### config.mk
export PLATFORM = ihp-sg13g2
export DESIGN_NAME = mmio_debug_port
export DESIGN_NICKNAME = d
export VERILOG_FILES = /design/src/rtl/mmio_debug_port_pkg.sv /design/src/rtl/mmio_debug_port_sync_fifo.sv /design/src/rtl/mmio_debug_port.sv
export SDC_FILE = /design/constraint.sdc
export NUM_CORES = 1
export LEC_CHECK = 0
export BUFFER_PORTS_ARGS = -buffer_cell sg13g2_buf_4
export CAP_MARGIN = 15
export CORE_MARGIN = 18
export CORE_UTILIZATION = 30
export DETAILED_ROUTE_END_ITERATION = 10
export HOLD_SLACK_MARGIN = 0.12
export SLEW_MARGIN = 20
export SYNTH_ARGS = -nofsm -noshare
export SYNTH_HDL_FRONTEND = slang
export SYNTH_SLANG_ARGS = --single-unit
### constraint.sdc
create_clock -name clk -period 1.88 [get_ports clk]
set_clock_uncertainty 0.1 [all_clocks]
set_input_delay 0 -clock clk [delete_from_list [all_inputs] [get_ports clk]]
set_output_delay 0 -clock clk [all_outputs]
set_load 0.05 [all_outputs]
### src/rtl/mmio_debug_port_pkg.sv
// Shared definitions for the memory-mapped debug port: base address,
// register offsets, register-select encoding and the STATUS word layout.
package mmio_debug_port_pkg;

  // Default byte address of register 0 (must stay 256-byte aligned)
  localparam logic [31:0] MMIO_DBG_BASE = 32'h8000_0100;

  // Register byte offsets from the base address
  localparam logic [7:0] DBG_PRINT_OFS    = 8'h00;
  localparam logic [7:0] DBG_DONE_OFS     = 8'h80;
  localparam logic [7:0] DBG_STATUS_OFS   = 8'h84;
  localparam logic [7:0] DBG_CYCLE_LO_OFS = 8'h88;
  localparam logic [7:0] DBG_CYCLE_HI_OFS = 8'h8C;

  // Which register an access targets once the base address has matched
  typedef enum logic [2:0] {
    REG_NONE,
    REG_PRINT,
    REG_DONE,
    REG_STATUS,
    REG_CYCLE_LO,
    REG_CYCLE_HI
  } dbg_reg_e;

  // STATUS register layout, MSB first
  typedef struct packed {
    logic [15:0] dropCount;
    logic [4:0]  reserved;
    logic        timeout;
    logic        doneReq;
    logic        overflow;
    logic [7:0]  fifoCount;
  } dbg_status_t;

  // Map a byte offset to a register; misaligned or unlisted offsets map to
  // REG_NONE so they read as zero and ignore writes.
  function automatic dbg_reg_e decodeOffset(input logic [7:0] ofs,
                                            input int         numChannels);
    dbg_reg_e sel;
    sel = REG_NONE;
    if (ofs[1:0] == 2'b00) begin
      if (ofs < DBG_DONE_OFS) begin
        if (int'(ofs[7:2]) < numChannels) begin
          sel = REG_PRINT;
        end
      end else begin
        case (ofs)
          DBG_DONE_OFS:     sel = REG_DONE;
          DBG_STATUS_OFS:   sel = REG_STATUS;
          DBG_CYCLE_LO_OFS: sel = REG_CYCLE_LO;
          DBG_CYCLE_HI_OFS: sel = REG_CYCLE_HI;
          default:          sel = REG_NONE;
        endcase
      end
    end
    return sel;
  endfunction

endpackage

### src/rtl/mmio_debug_port_sync_fifo.sv
// Synchronous FIFO used to buffer print entries. A push while full is only
// accepted when a pop happens in the same cycle, so a full FIFO can stream.
// The head entry comes straight from storage, so there is no path from the
// push port to the head outputs within a cycle.
module sync_fifo #(
  parameter  int WIDTH = 32,
  parameter  int DEPTH = 16,
  localparam int CNT_W = $clog2(DEPTH) + 1
) (
  input  logic             clk,
  input  logic             n_rst,
  input  logic             push_i,
  input  logic [WIDTH-1:0] pushData_i,
  input  logic             pop_i,
  output logic [WIDTH-1:0] headData_o,
  output logic             full_o,
  output logic             empty_o,
  output logic [CNT_W-1:0] count_o
);

  localparam int ADDR_W = $clog2(DEPTH);

  logic [WIDTH-1:0]  mem_q [DEPTH];
  logic [ADDR_W-1:0] wrPtr_q, wrPtr_d;
  logic [ADDR_W-1:0] rdPtr_q, rdPtr_d;
  logic [CNT_W-1:0]  count_q, count_d;
  logic              doPush;
  logic              doPop;

  assign empty_o    = (count_q == '0);
  assign full_o     = (count_q == CNT_W'(DEPTH));
  assign doPop      = pop_i && !empty_o;
  assign doPush     = push_i && (!full_o || doPop);
  assign headData_o = mem_q[rdPtr_q];
  assign count_o    = count_q;

  // Advance pointers and occupancy; DEPTH is a power of two so pointers wrap
  always_comb begin
    wrPtr_d = wrPtr_q;
    rdPtr_d = rdPtr_q;
    count_d = count_q;
    if (doPush) begin
      wrPtr_d = wrPtr_q + 1'b1;
    end
    if (doPop) begin
      rdPtr_d = rdPtr_q + 1'b1;
    end
    case ({doPush, doPop})
      2'b10:   count_d = count_q + 1'b1;
      2'b01:   count_d = count_q - 1'b1;
      default: count_d = count_q;
    endcase
  end

  // Pointer and count registers; reset empties the FIFO without draining it
  always_ff @(posedge clk) begin
    if (!n_rst) begin
      wrPtr_q <= '0;
      rdPtr_q <= '0;
      count_q <= '0;
    end else begin
      wrPtr_q <= wrPtr_d;
      rdPtr_q <= rdPtr_d;
      count_q <= count_d;
    end
  end

  // Entry storage; contents need no reset because count gates visibility
  always_ff @(posedge clk) begin
    if (doPush) begin
      mem_q[wrPtr_q] <= pushData_i;
    end
  end

endmodule

### src/rtl/mmio_debug_port.sv
// Memory-mapped debug peripheral on the CPU data bus: print channels buffered
// into a FIFO and drained over a valid/ready stream, a sticky program-done
// flag with exit code, a 64-bit cycle counter with HI snapshot, a watchdog
// and a readable STATUS word.
module mmio_debug_port
  import mmio_debug_port_pkg::*;
#(
  parameter  logic [31:0] BASE_ADDR      = MMIO_DBG_BASE,
  parameter  int          NUM_CHANNELS   = 4,
  parameter  int          DEPTH          = 16,
  parameter  logic [63:0] TIMEOUT_CYCLES = 64'd0,
  localparam int          CH_W           = (NUM_CHANNELS > 1) ? $clog2(NUM_CHANNELS) : 1
) (
  input  logic            clk,
  input  logic            n_rst,
  input  logic [31:0]     memory_address,
  input  logic            memory_write_enable,
  input  logic [31:0]     memory_write_data,
  input  logic            memory_read_enable,
  output logic [31:0]     memory_read_data,
  output logic            out_valid,
  input  logic            out_ready,
  output logic [CH_W-1:0] out_channel,
  output logic [31:0]     out_data,
  output logic            done,
  output logic [31:0]     exit_code,
  output logic            timeout
);

  localparam int CNT_W  = $clog2(DEPTH) + 1;
  localparam int FIFO_W = CH_W + 32;

  dbg_reg_e          regSel;
  logic              addrHit;
  logic              pushReq;
  logic              fifoPop;
  logic              fifoFull;
  logic              fifoEmpty;
  logic              dropEvent;
  logic [CNT_W-1:0]  fifoCount;
  logic [FIFO_W-1:0] fifoHead;
  logic [CH_W-1:0]   printChannel;
  dbg_status_t       statusWord;
  logic [31:0]       readMux;

  logic              overflow_q,    overflow_d;
  logic [15:0]       dropCount_q,   dropCount_d;
  logic              doneReq_q,     doneReq_d;
  logic [31:0]       exitCode_q,    exitCode_d;
  logic              timeout_q,     timeout_d;
  logic [63:0]       cycleCount_q,  cycleCount_d;
  logic [31:0]       cycleHiSnap_q, cycleHiSnap_d;
  logic [31:0]       readData_q,    readData_d;

  // Decode: the upper 24 address bits select this block, the low byte picks
  // the register; the print channel is the word index within the PRINT window
  assign addrHit      = (memory_address[31:8] == BASE_ADDR[31:8]);
  assign regSel       = addrHit ? decodeOffset(memory_address[7:0], NUM_CHANNELS) : REG_NONE;
  assign printChannel = memory_address[CH_W+1:2];

  // Prints are frozen once the program has signalled done, and those ignored
  // writes are not drops
  assign pushReq   = memory_write_enable && (regSel == REG_PRINT) && !doneReq_q;
  assign fifoPop   = !fifoEmpty && out_ready;
  assign dropEvent = pushReq && fifoFull && !fifoPop;

  sync_fifo #(
    .WIDTH (FIFO_W),
    .DEPTH (DEPTH)
  ) fifo_u (
    .clk        (clk),
    .n_rst      (n_rst),
    .push_i     (pushReq),
    .pushData_i ({printChannel, memory_write_data}),
    .pop_i      (fifoPop),
    .headData_o (fifoHead),
    .full_o     (fifoFull),
    .empty_o    (fifoEmpty),
    .count_o    (fifoCount)
  );

  // Assemble the STATUS word from the current (pre-edge) state
  always_comb begin
    statusWord           = '0;
    statusWord.fifoCount = 8'(fifoCount);
    statusWord.overflow  = overflow_q;
    statusWord.doneReq   = doneReq_q;
    statusWord.timeout   = timeout_q;
    statusWord.dropCount = dropCount_q;
  end

  // Select the value a load returns; PRINT, DONE and unlisted offsets read 0
  always_comb begin
    readMux = 32'd0;
    case (regSel)
      REG_STATUS:   readMux = statusWord;
      REG_CYCLE_LO: readMux = cycleCount_q[31:0];
      REG_CYCLE_HI: readMux = cycleHiSnap_q;
      default:      readMux = 32'd0;
    endcase
  end

  // Next state for flags, counters, the watchdog and the registered read port
  always_comb begin
    overflow_d    = overflow_q;
    dropCount_d   = dropCount_q;
    doneReq_d     = doneReq_q;
    exitCode_d    = exitCode_q;
    timeout_d     = timeout_q;
    cycleCount_d  = cycleCount_q + 64'd1;
    cycleHiSnap_d = cycleHiSnap_q;
    readData_d    = readData_q;

    if (dropEvent) begin
      overflow_d = 1'b1;
      if (dropCount_q != 16'hFFFF) begin
        dropCount_d = dropCount_q + 16'd1;
      end
    end

    if (memory_write_enable && (regSel == REG_DONE) && !doneReq_q) begin
      doneReq_d  = 1'b1;
      exitCode_d = memory_write_data;
    end

    if ((TIMEOUT_CYCLES != 64'd0) && (cycleCount_q == TIMEOUT_CYCLES) && !doneReq_q) begin
      timeout_d = 1'b1;
    end

    if (memory_read_enable) begin
      readData_d = readMux;
      if (regSel == REG_CYCLE_LO) begin
        cycleHiSnap_d = cycleCount_q[63:32];
      end
    end
  end

  // State registers with synchronous active-low reset
  always_ff @(posedge clk) begin
    if (!n_rst) begin
      overflow_q    <= 1'b0;
      dropCount_q   <= 16'd0;
      doneReq_q     <= 1'b0;
      exitCode_q    <= 32'd0;
      timeout_q     <= 1'b0;
      cycleCount_q  <= 64'd0;
      cycleHiSnap_q <= 32'd0;
      readData_q    <= 32'd0;
    end else begin
      overflow_q    <= overflow_d;
      dropCount_q   <= dropCount_d;
      doneReq_q     <= doneReq_d;
      exitCode_q    <= exitCode_d;
      timeout_q     <= timeout_d;
      cycleCount_q  <= cycleCount_d;
      cycleHiSnap_q <= cycleHiSnap_d;
      readData_q    <= readData_d;
    end
  end

  assign memory_read_data = readData_q;
  assign out_valid        = !fifoEmpty;
  assign out_channel      = fifoHead[FIFO_W-1:32];
  assign out_data         = fifoHead[31:0];
  assign done             = doneReq_q && fifoEmpty;
  assign exit_code        = exitCode_q;
  assign timeout          = timeout_q;

endmodule
* Word level (Yosys, flattened, before mapping)
Memories as Yosys holds them, arrays and structs flattened. A register that Yosys moved wholly into a read port is not among the register bits.
Cells that the tools add are included.
** Word-level totals
- Bits in registers :: 191
- Memory bits (writable) :: 544
- Input bits :: 69
- Output and inout bits :: 101
- Logic and storage cells :: 64
- Memories :: 1
** Cells by class
- Add/subtract/negate cells :: 6
- Order comparisons :: 2
- Equal/unequal tests :: 14
- Muxes and demuxes :: 11
- Reduce and logical (&&, ||, !) cells :: 20
** Memory list
- fifo_u.mem_q :: depth 16, width 34, read ports 1, clocked after Yosys merged registers in 1, write ports 1, RTL line mmio_debug_port_sync_fifo.sv:23 : logic [WIDTH-1:0] mem_q [DEPTH];
** Operators by type and width (count)
- 32-bit case mux with 3 select lines :: 1
- 64-bit by 1-bit adder with 64-bit output, second input constant :: 1
- 8-bit == test, second input constant :: 4
- 24-bit == test, second input constant :: 1
- 16-bit by 1-bit adder with 16-bit output, second input constant :: 1
- 16-bit inequality test, second input constant :: 1
- 3-bit case mux with 4 select lines :: 1
- 1-bit logical AND :: 10
- 5-bit case mux with 2 select lines :: 1
- 3-bit two-way mux :: 3
- 4-bit by 1-bit adder with 4-bit output, second input constant :: 2
- 8-bit < comparator, second input constant :: 1
- 4-bit two-way mux :: 2
- 3-bit by 2-bit == test with 1-bit output, second input constant :: 2
- 3-bit == test, second input constant :: 2
- 6-bit by 3-bit < comparator with 1-bit output, second input constant :: 1
- 5-bit by 1-bit adder with 5-bit output, second input constant :: 1
- 5-bit == test, second input constant :: 1
- 5-bit zero test :: 1
- 5-bit by 1-bit subtractor with 5-bit output, second input constant :: 1
- 1-bit zero test :: 4
- 2-bit AND reduction :: 2
- 3-bit by 1-bit == test with 1-bit output, second input constant :: 1
- 1-bit two-way mux :: 3
- other kinds (5) :: 5

* Depth between registers and ports, before layout
Gate-level depths: netlist (run 1).
- Word-level depth :: 11
- Gate-level depth with buffers :: 10
- Mapped depth without buffers :: 5

* Cells and area by module
A second synthesis (run 1) with hierarchy kept.
** Second synthesis, totals
- Cells, all modules :: 2607
- Area, all modules :: 64445.4 um^2
** Modules (own cells, without submodules)
- sync_fifo :: times used 1, cells each 1562, area each 47421.1 um^2, sequential area each 27482.7 um^2
- mmio_debug_port :: times used 1, cells each 1045, area each 17024.4 um^2, sequential area each 8720.0 um^2

* Worst setup path after synthesis (run 1)
No wires, ideal clock.
- Kind :: register -> register
- Start :: register cycleCount_q[3]
- End :: register cycleCount_q[59]
- Arrival time :: 1320 ps
- Data required time :: 1658 ps
- Slack :: 338 ps
- Cell stages (with the launch flop) :: 10
- Buffers on the path :: 4
- Clock period less this slack :: 1542 ps
- Cell sequence :: dfrbpq_1 > buf_8 > nand4_1 > buf_4 > or4_1 > buf_4 > or4_1 > buf_2 > nor3_1 > mux2_1
** On the way
- Word-level cells in the longest chain between the ends :: 1
** RTL lines
- from (decl) :: RTL line mmio_debug_port.sv:51 : logic [63:0] cycleCount_q, cycleCount_d;
- from (signal assigned) :: RTL line mmio_debug_port.sv:155 : cycleCount_q <= cycleCount_d;
- 64-bit by 1-bit adder with 64-bit output :: RTL line mmio_debug_port.sv:110 : cycleCount_d = cycleCount_q + 64'd1;
Every way passes these cells.
A chain may end at the register's enable or synchronous reset.

==> metrics, run 1 <==
status finished with violations; failing checks fanout limit; Mapped Area 0.0644 mm2; fin util a little under two fifths; CTS tree built; deepest clock path buffer count 3; Req. time, crit path 1.78 ns; combinational share of power 7.8%; slowest cell on the critical path mux4_1; DR vias/cell 5.79; share of cells above drive strength 1 12.5%; CP endpoint kind primary output; Yosys top cell area share 56.2%; Achievable Freq between 0.5 and 0.6 GHz; Power Density 476 mW/mm2; CP cell instances buf_8 > buf_8 > buf_1 > mux4_1 > mux4_1 > buf_4; Period Utilization, post-route 93.4%; Die Span Y 499 um; switching power 6050 uW; reg-to-reg endpoint cycleCount_q[57]$_SDFF_PN0_; largest net degree at the start of global routing 17; number of clock sinks 739; arrival time worst endpoint 1.66 ns; sequential share of power a little under three fifths; max incr delay on CP 0.27 ns; setup TNS 0 ns; P_int approximately 32000 uW; Core ar. 0.213 mm2; Worst Hold Launch memory_write_data[31]; Final Hold Vio Count 0; Sw Share roughly 16%; initial antenna violation count 1; first-pass GRT wire length 187000 um; average size of a mapped cell 24.4 um2; power share of the clock group between 30% and 40%; RePlAce Congestion 0.469; drt first-iter violations 1042; H-tree depth 4; #FFs+latches synth between 700 and 800; Initial Utilization between 30 and 40%; crit path time final 1.76 ns; Syn Inst Count 2642; synth top area cells dfrbpq_1, mux2_1, mux4_1; setup violators final 0; Hold WC Path Type in2reg; clk slew on worst S/H paths 0.03 ns; register area share after synthesis a little under three fifths; Layout area overhead 24.0%; Synth Flop Type dfrbpq_1; hpwl dp 93400 um; critical path type reg2out; final-stage net count between 3000 and 4000; Skew-Pair Late Insertion Delay 0.35 ns; max_slew headroom approximately 85%; Leak 8.88 uW; Slew Limit Fails 0; hold path cells 3; Rows 122; Ports 170; DR WL/cell 33.2 um; maximum capacitance violations 0; Crit Path Max Fanout 8; Tot GR Track Use around 6.5%; CTS Root Cell buf_16; DIE WIDTH 499 um; vias in the first global route 24000; DRT Pass-1 Iters 5; Buffers on Ports 168; most frequent cell after synthesis dfrbpq_1; Num CTS Buffers 110; # Taps 0; worst slew pin tran 0.372 ns; drt total wl 127000 um; drt drc 0; flop-to-flop setup slack 0.13 ns; total grt overflow 0; most frequent cells after synthesis dfrbpq_1, mux2_1, buf_1; vias 22100; Worst setup SP type flop; VDD IR max around 9900 uV; depth of the most critical reg-to-reg path 5; max-fanout violation count 1; remaining antenna violation count after routing 0; unrepaired setup endpoints after global routing true; hold path endpoint fifo_u.mem_q[4][31]$_DFFE_PP_; Fillers approximately 13000; post-synthesis cell type count 33; Ys Warns 1; worst r2r src cycleCount_q[1]$_SDFF_PN0_; DIE AREA 0.249 mm2; leading area contributor after synthesis dfrbpq_1
==> cells by family (layout without fill, tap and decap cells) <==
| family | count (synthesis) | in the layout | share of synthesized area, % |
|---|---|---|---|
| buffers and inverters | 376 | 816 | 5.86 |
| xor gates and xnor gates | 40 | 40 | 0.902 |
| and+or+nand+nor | 510 | 510 | 7.30 |
| DFF | 739 | 739 | 56.2 |
| muxes | 750 | 750 | 26.4 |
| AOI/OAI and AO/OA | 225 | 225 | 3.26 |
| other | 2 | 742 | 0.0226 |
==> power by group through the flow <==
stage / sequential, uW / clock, uW / combinational, uW
detailed placement: 21700 / 0 / 2800
global placement: 21700 / 0 / 2800
global route: 21500 / 14300 / 3160
CTS: 21500 / 13700 / 2910
floorplan: 21700 / 0 / 2110
finish: 21500 / 13600 / 2980
==> final cells by class <==
type | count | area, um2 | share of cell area (%)
sequential | 739 | 36200 | 45.4
multi-input combinational | 1525 | 24400 | 30.6
timing repair buffer | 675 | 8500 | 10.6
tie | 740 | 5370 | 6.73
clock buffer | 114 | 5170 | 6.48
inverter | 27 | 147 | 0.184
antenna | 2 | 10.9 | 0.0136
==> worst max-delay path by stage <==
stage,from,to,slack [ns]
floorplan,cycleCount_q[3]$_SDFF_PN0_,cycleCount_q[59]$_SDFF_PN0_,0.34
global placement,memory_address[20],fifo_u.mem_q[6][9]$_DFFE_PP_,-0.13
detailed placement,memory_address[20],fifo_u.mem_q[6][14]$_DFFE_PP_,-0.13
CTS,doneReq_q$_SDFFE_PN0P_,fifo_u.wrPtr_q[3]$_SDFFE_PN0P_,-0.006
global route,doneReq_q$_SDFFE_PN0P_,fifo_u.mem_q[7][6]$_DFFE_PP_,-0.03
finish,flop,out_data[22],0.12
==> timing repair <==
action | 4_1_cts | 5_1_grt
setup buffers | 22 | 19
setup endpoints to repair | 313 | 370
pin swaps | 2 | 4
resized for setup | 29 | 30
hold buffers | 88 | 2
hold endpoints to repair | 651 | 3
==> cell usage in the layout, fill, tap and decap left out, types with 57 or more instances in the layout <==
cell type / synthesis / layout
tiehi: 1 / 739
dfrbpq_1: 739 / 736
mux2_1: 580 / 580
buf_1: 202 / 238
buf_4: 48 / 236
mux4_1: 170 / 170
a21oi_1: 148 / 148
buf_16: 0 / 118
nand2_1: 96 / 96
nor2_1: 95 / 95
dlygate4sd3_1: 0 / 90
nand2b_1: 88 / 88
buf_2: 60 / 57
==> sequential cells by signal, summed over array words and instances (netlist names), named ones only <==
signal	flops
fifo_u.mem_q	544
cycleCount_q	64
cycleHiSnap_q	32
exit_code	32
memory_read_data	32
dropCount_q	16
fifo_u.count_o	5
fifo_u.rdPtr_q	4
fifo_u.wrPtr_q	4
doneReq_q	1
overflow_q	1
==> routing by layer <==
metal / global-route usage, % / up-vias / wire length (um)
Metal1: - / 11800 / -
Metal3: 10.5 / 175 / 56000
Metal4: 0.0514 / 0 / 1030
Metal5: 0 / - / 0
Metal2: 15.8 / 10100 / 69900
==> critical path: cells and delay by family, from the launching register on <==
kind | cells | cell delay [ns]
buffers and inverters | 4 | 0.53
multiplexers | 2 | 0.53
flip-flops | 1 | 0.24
==> per-stage QoR <==
| stage | instances | instance area [um2] | power, uW | setup slack [ns] | hold slack [ns] |
|---|---|---|---|---|---|
| 2_1_floorplan | 3380 | 69700 | 23800 | 0.338 | 0.0900 |
| 3_3_place_gp | 3579 | 72400 | 24500 | -0.130 | 0.0848 |
| 3_5_place_dp | 3579 | 72400 | 24500 | -0.131 | 0.0931 |
| 4_1_cts | 3803 | 79400 | 38100 | -0.00557 | 0.122 |
| 5_1_grt | 3820 | 79800 | 38900 | -0.0278 | 0.129 |
| 6_report | 3822 | 79800 | 38000 | 0.124 | 0.167 |
No activity file was read; power rests on OpenSTA's default activity.
==> inputs of run 2 (changes only) <==
--- a/config.mk
+++ b/config.mk
@@ -10,6 +10,7 @@
 export CORE_MARGIN = 18
 export CORE_UTILIZATION = 30
 export DETAILED_ROUTE_END_ITERATION = 10
+export GPL_TIMING_DRIVEN = 0
 export HOLD_SLACK_MARGIN = 0.12
 export SLEW_MARGIN = 20
 export SYNTH_ARGS = -nofsm -noshare
==> run 2 against run 1 <==
  * The flow still finishes with violations (fanout limit)
  * Die area unchanged
  * Utilization up 1.3 points
  * Sequential share of layout area down 1.5 points
  * Clock power about the same
  * Setup slack worse by 0.081 ns
  * Cell area up 3.5%
  * Via count up 5.4%
  * Fmax down 4.4%
  * Sequential power about the same
  * Hold slack better by 0.0017 ns
  * Critical path type is now in2reg
  * Critical endpoint is now memory_read_data[5]$_SDFFE_PN0P_
  * Highest routed layer is now Metal5
==> metrics, run 2 (same netlist as run 1, synthesis figures left out) <==
Core ar. 0.213 mm2; max_slew headroom 81.1%; crit path time final 1.84 ns; Req. time, crit path between 2 and 2.5 ns; DR WL/cell 36.7 um; initial antenna violation count 4; Final Hold Vio Count 0; Fillers 12500; setup violators final 0; switching power 6320 uW; status finished with violations; Initial Utilization 30.2%; top flop regs fifo_u.mem_q: 544 flops, cycleCount_q: 64 flops; Worst setup SP type primary input; vias 23300; share of cells above drive strength 1 13.8%; largest net degree at the start of global routing 17; Crit Path Max Fanout 8; max-fanout violation count 1; worst r2r src fifo_u.count_o[1]$_SDFFE_PN0P_; fin area 0.0826 mm2; VDD IR max between 5000 and 6000 uV; Top reg by flops fifo_u.mem_q; Rows 122; CP endpoint kind flop; CTS Root Cell buf_16; depth of the most critical reg-to-reg path 13; placed cell area 0.0730 mm2; Buffers on Ports 134; final-stage net count 4009; Layout area overhead 28.3%; flop-to-flop setup slack 0.07 ns; critical path type in2reg; clk slew on worst S/H paths 0.02 ns; most frequent cells in the layout tiehi, dfrbpq_1, mux2_1; combinational share of power 8.7%; RePlAce Congestion 0.468; Num CTS Buffers 110; drt total wl about 140000 um; failing checks fanout limit; maximum capacitance violations 0; number of clock sinks 739; Period Utilization, post-route 97.7%; CTS tree built; Sw Share 16.5%; max FFs per register 544; Power Density 465 mW/mm2; first-pass GRT wire length 206000 um; PnR worst setup slack 0.0427 ns; DIE WIDTH 499 um; Die Span Y 499 um; WL Metal2 77500 um; Leak 8.80 uW; sequential share of power a little under three fifths; Achievable Freq about 0.54 GHz; pre-CTS WS -0.745 ns; Tot GR Track Use 7.35%; worst slew pin tran 0.474 ns; deepest clock path buffer count 3; hpwl dp roughly 110000 um; Hold WC Path Type in2reg; setup TNS 0 ns; drt first-iter violations ~1100; # Taps 0; Final Hold Slack about 0.17 ns; DRT Pass-1 Iters 4; total grt overflow 0; Worst Hold Launch memory_address[3]; DR vias/cell 5.91; commonest non-fill, non-tap cell in the layout tiehi; Metal3 Wirelength 64400 um; reg-to-reg endpoint fifo_u.mem_q[3][31]$_DFFE_PP_; arrival time worst endpoint 1.97 ns; remaining antenna violation count after routing 0; hold path cells 5; P_int 32000 uW; power share of the clock group 35.4%; Ports 170; Slew Limit Fails 0; WL Metal4 between 2000 and 3000 um; Skew-Pair Late Insertion Delay 0.36 ns; total power approximately 38000 uW; H-tree depth 4; DIE AREA 0.249 mm2; hold path endpoint fifo_u.mem_q[6][33]$_DFFE_PP_; unrepaired setup endpoints after global routing true; drt drc 0; vias in the first global route 24500
## run 2: per-stage QoR
stage | utilization, % | std cells
2_1_floorplan | - | 3380
3_3_place_gp | 33.6 | 3514
3_5_place_dp | 34.2 | 3697
4_1_cts | 37.9 | 3889
5_1_grt | 38.7 | 3942
6_report | 38.7 | 3943
## run 2: routing by layer
metal	vias to the layer above	part of all wire [%]	global-route usage (%)
Metal1	12100	-	-
Metal2	10800	54	17.7
Metal3	381	44	12.1
Metal4	8	1.9	0.0464
Metal5	-	0.075	0.0202
## run 2: what timing repair did
action                                 CTS  global route
gates resized for setup                276           126
hold buffers                            64             0
setup buffers                           17            56
pin swaps                                5             6
setup endpoints to repair              559           499
endpoints found under the hold margin  432             0
## run 2: cell type report
class,instances,area (um2),share of cell area [%]
multi-input cells,1525,24400,29.6
inverters,27,147,0.178
diodes,1,5.44,0.00659
plain buffers,344,4470,5.41
clock buffers,114,5170,6.26
repair buffers,453,6810,8.25
tie cells,740,5370,6.50
flip-flops and latches,739,36200,43.8
## run 2: power by group through the flow
stage,combinational [uW],sequential [uW],clock [uW]
2_1_floorplan,2110,21700,0
3_3_place_gp,2890,21600,0
3_5_place_dp,3040,21600,0
4_1_cts,3330,21500,13700
5_1_grt,3510,21500,14300
6_report,3320,21500,13600
## run 2: how the worst max path moves through the flow
stage	from	to	slack, ns	cells after the start
after floorplan	cycleCount_q[3]$_SDFF_PN0_	cycleCount_q[59]$_SDFF_PN0_	0.34	9
after global placement	flop	out_data[12]	-0.25	6
after detailed placement	memory_address[3]	exit_code[21]$_SDFFE_PN0P_	-0.74	12
after CTS	doneReq_q$_SDFFE_PN0P_	fifo_u.mem_q[3][32]$_DFFE_PP_	-0.02	11
after global routing	doneReq_q$_SDFFE_PN0P_	fifo_u.mem_q[3][8]$_DFFE_PP_	-0.05	11
final	n_rst	memory_read_data[5]$_SDFFE_PN0P_	0.04	10
## run 2: critical path, cell delays in order
cell and delay (ns):
buf_1 0.11, buf_1 0.10, dlygate4sd3_1 0.36, buf_1 0.17
buf_1 0.16, buf_2 0.16, o21ai_1 0.06, dlygate4sd3_1 0.39
a21oi_1 0.08, dlygate4sd3_1 0.38
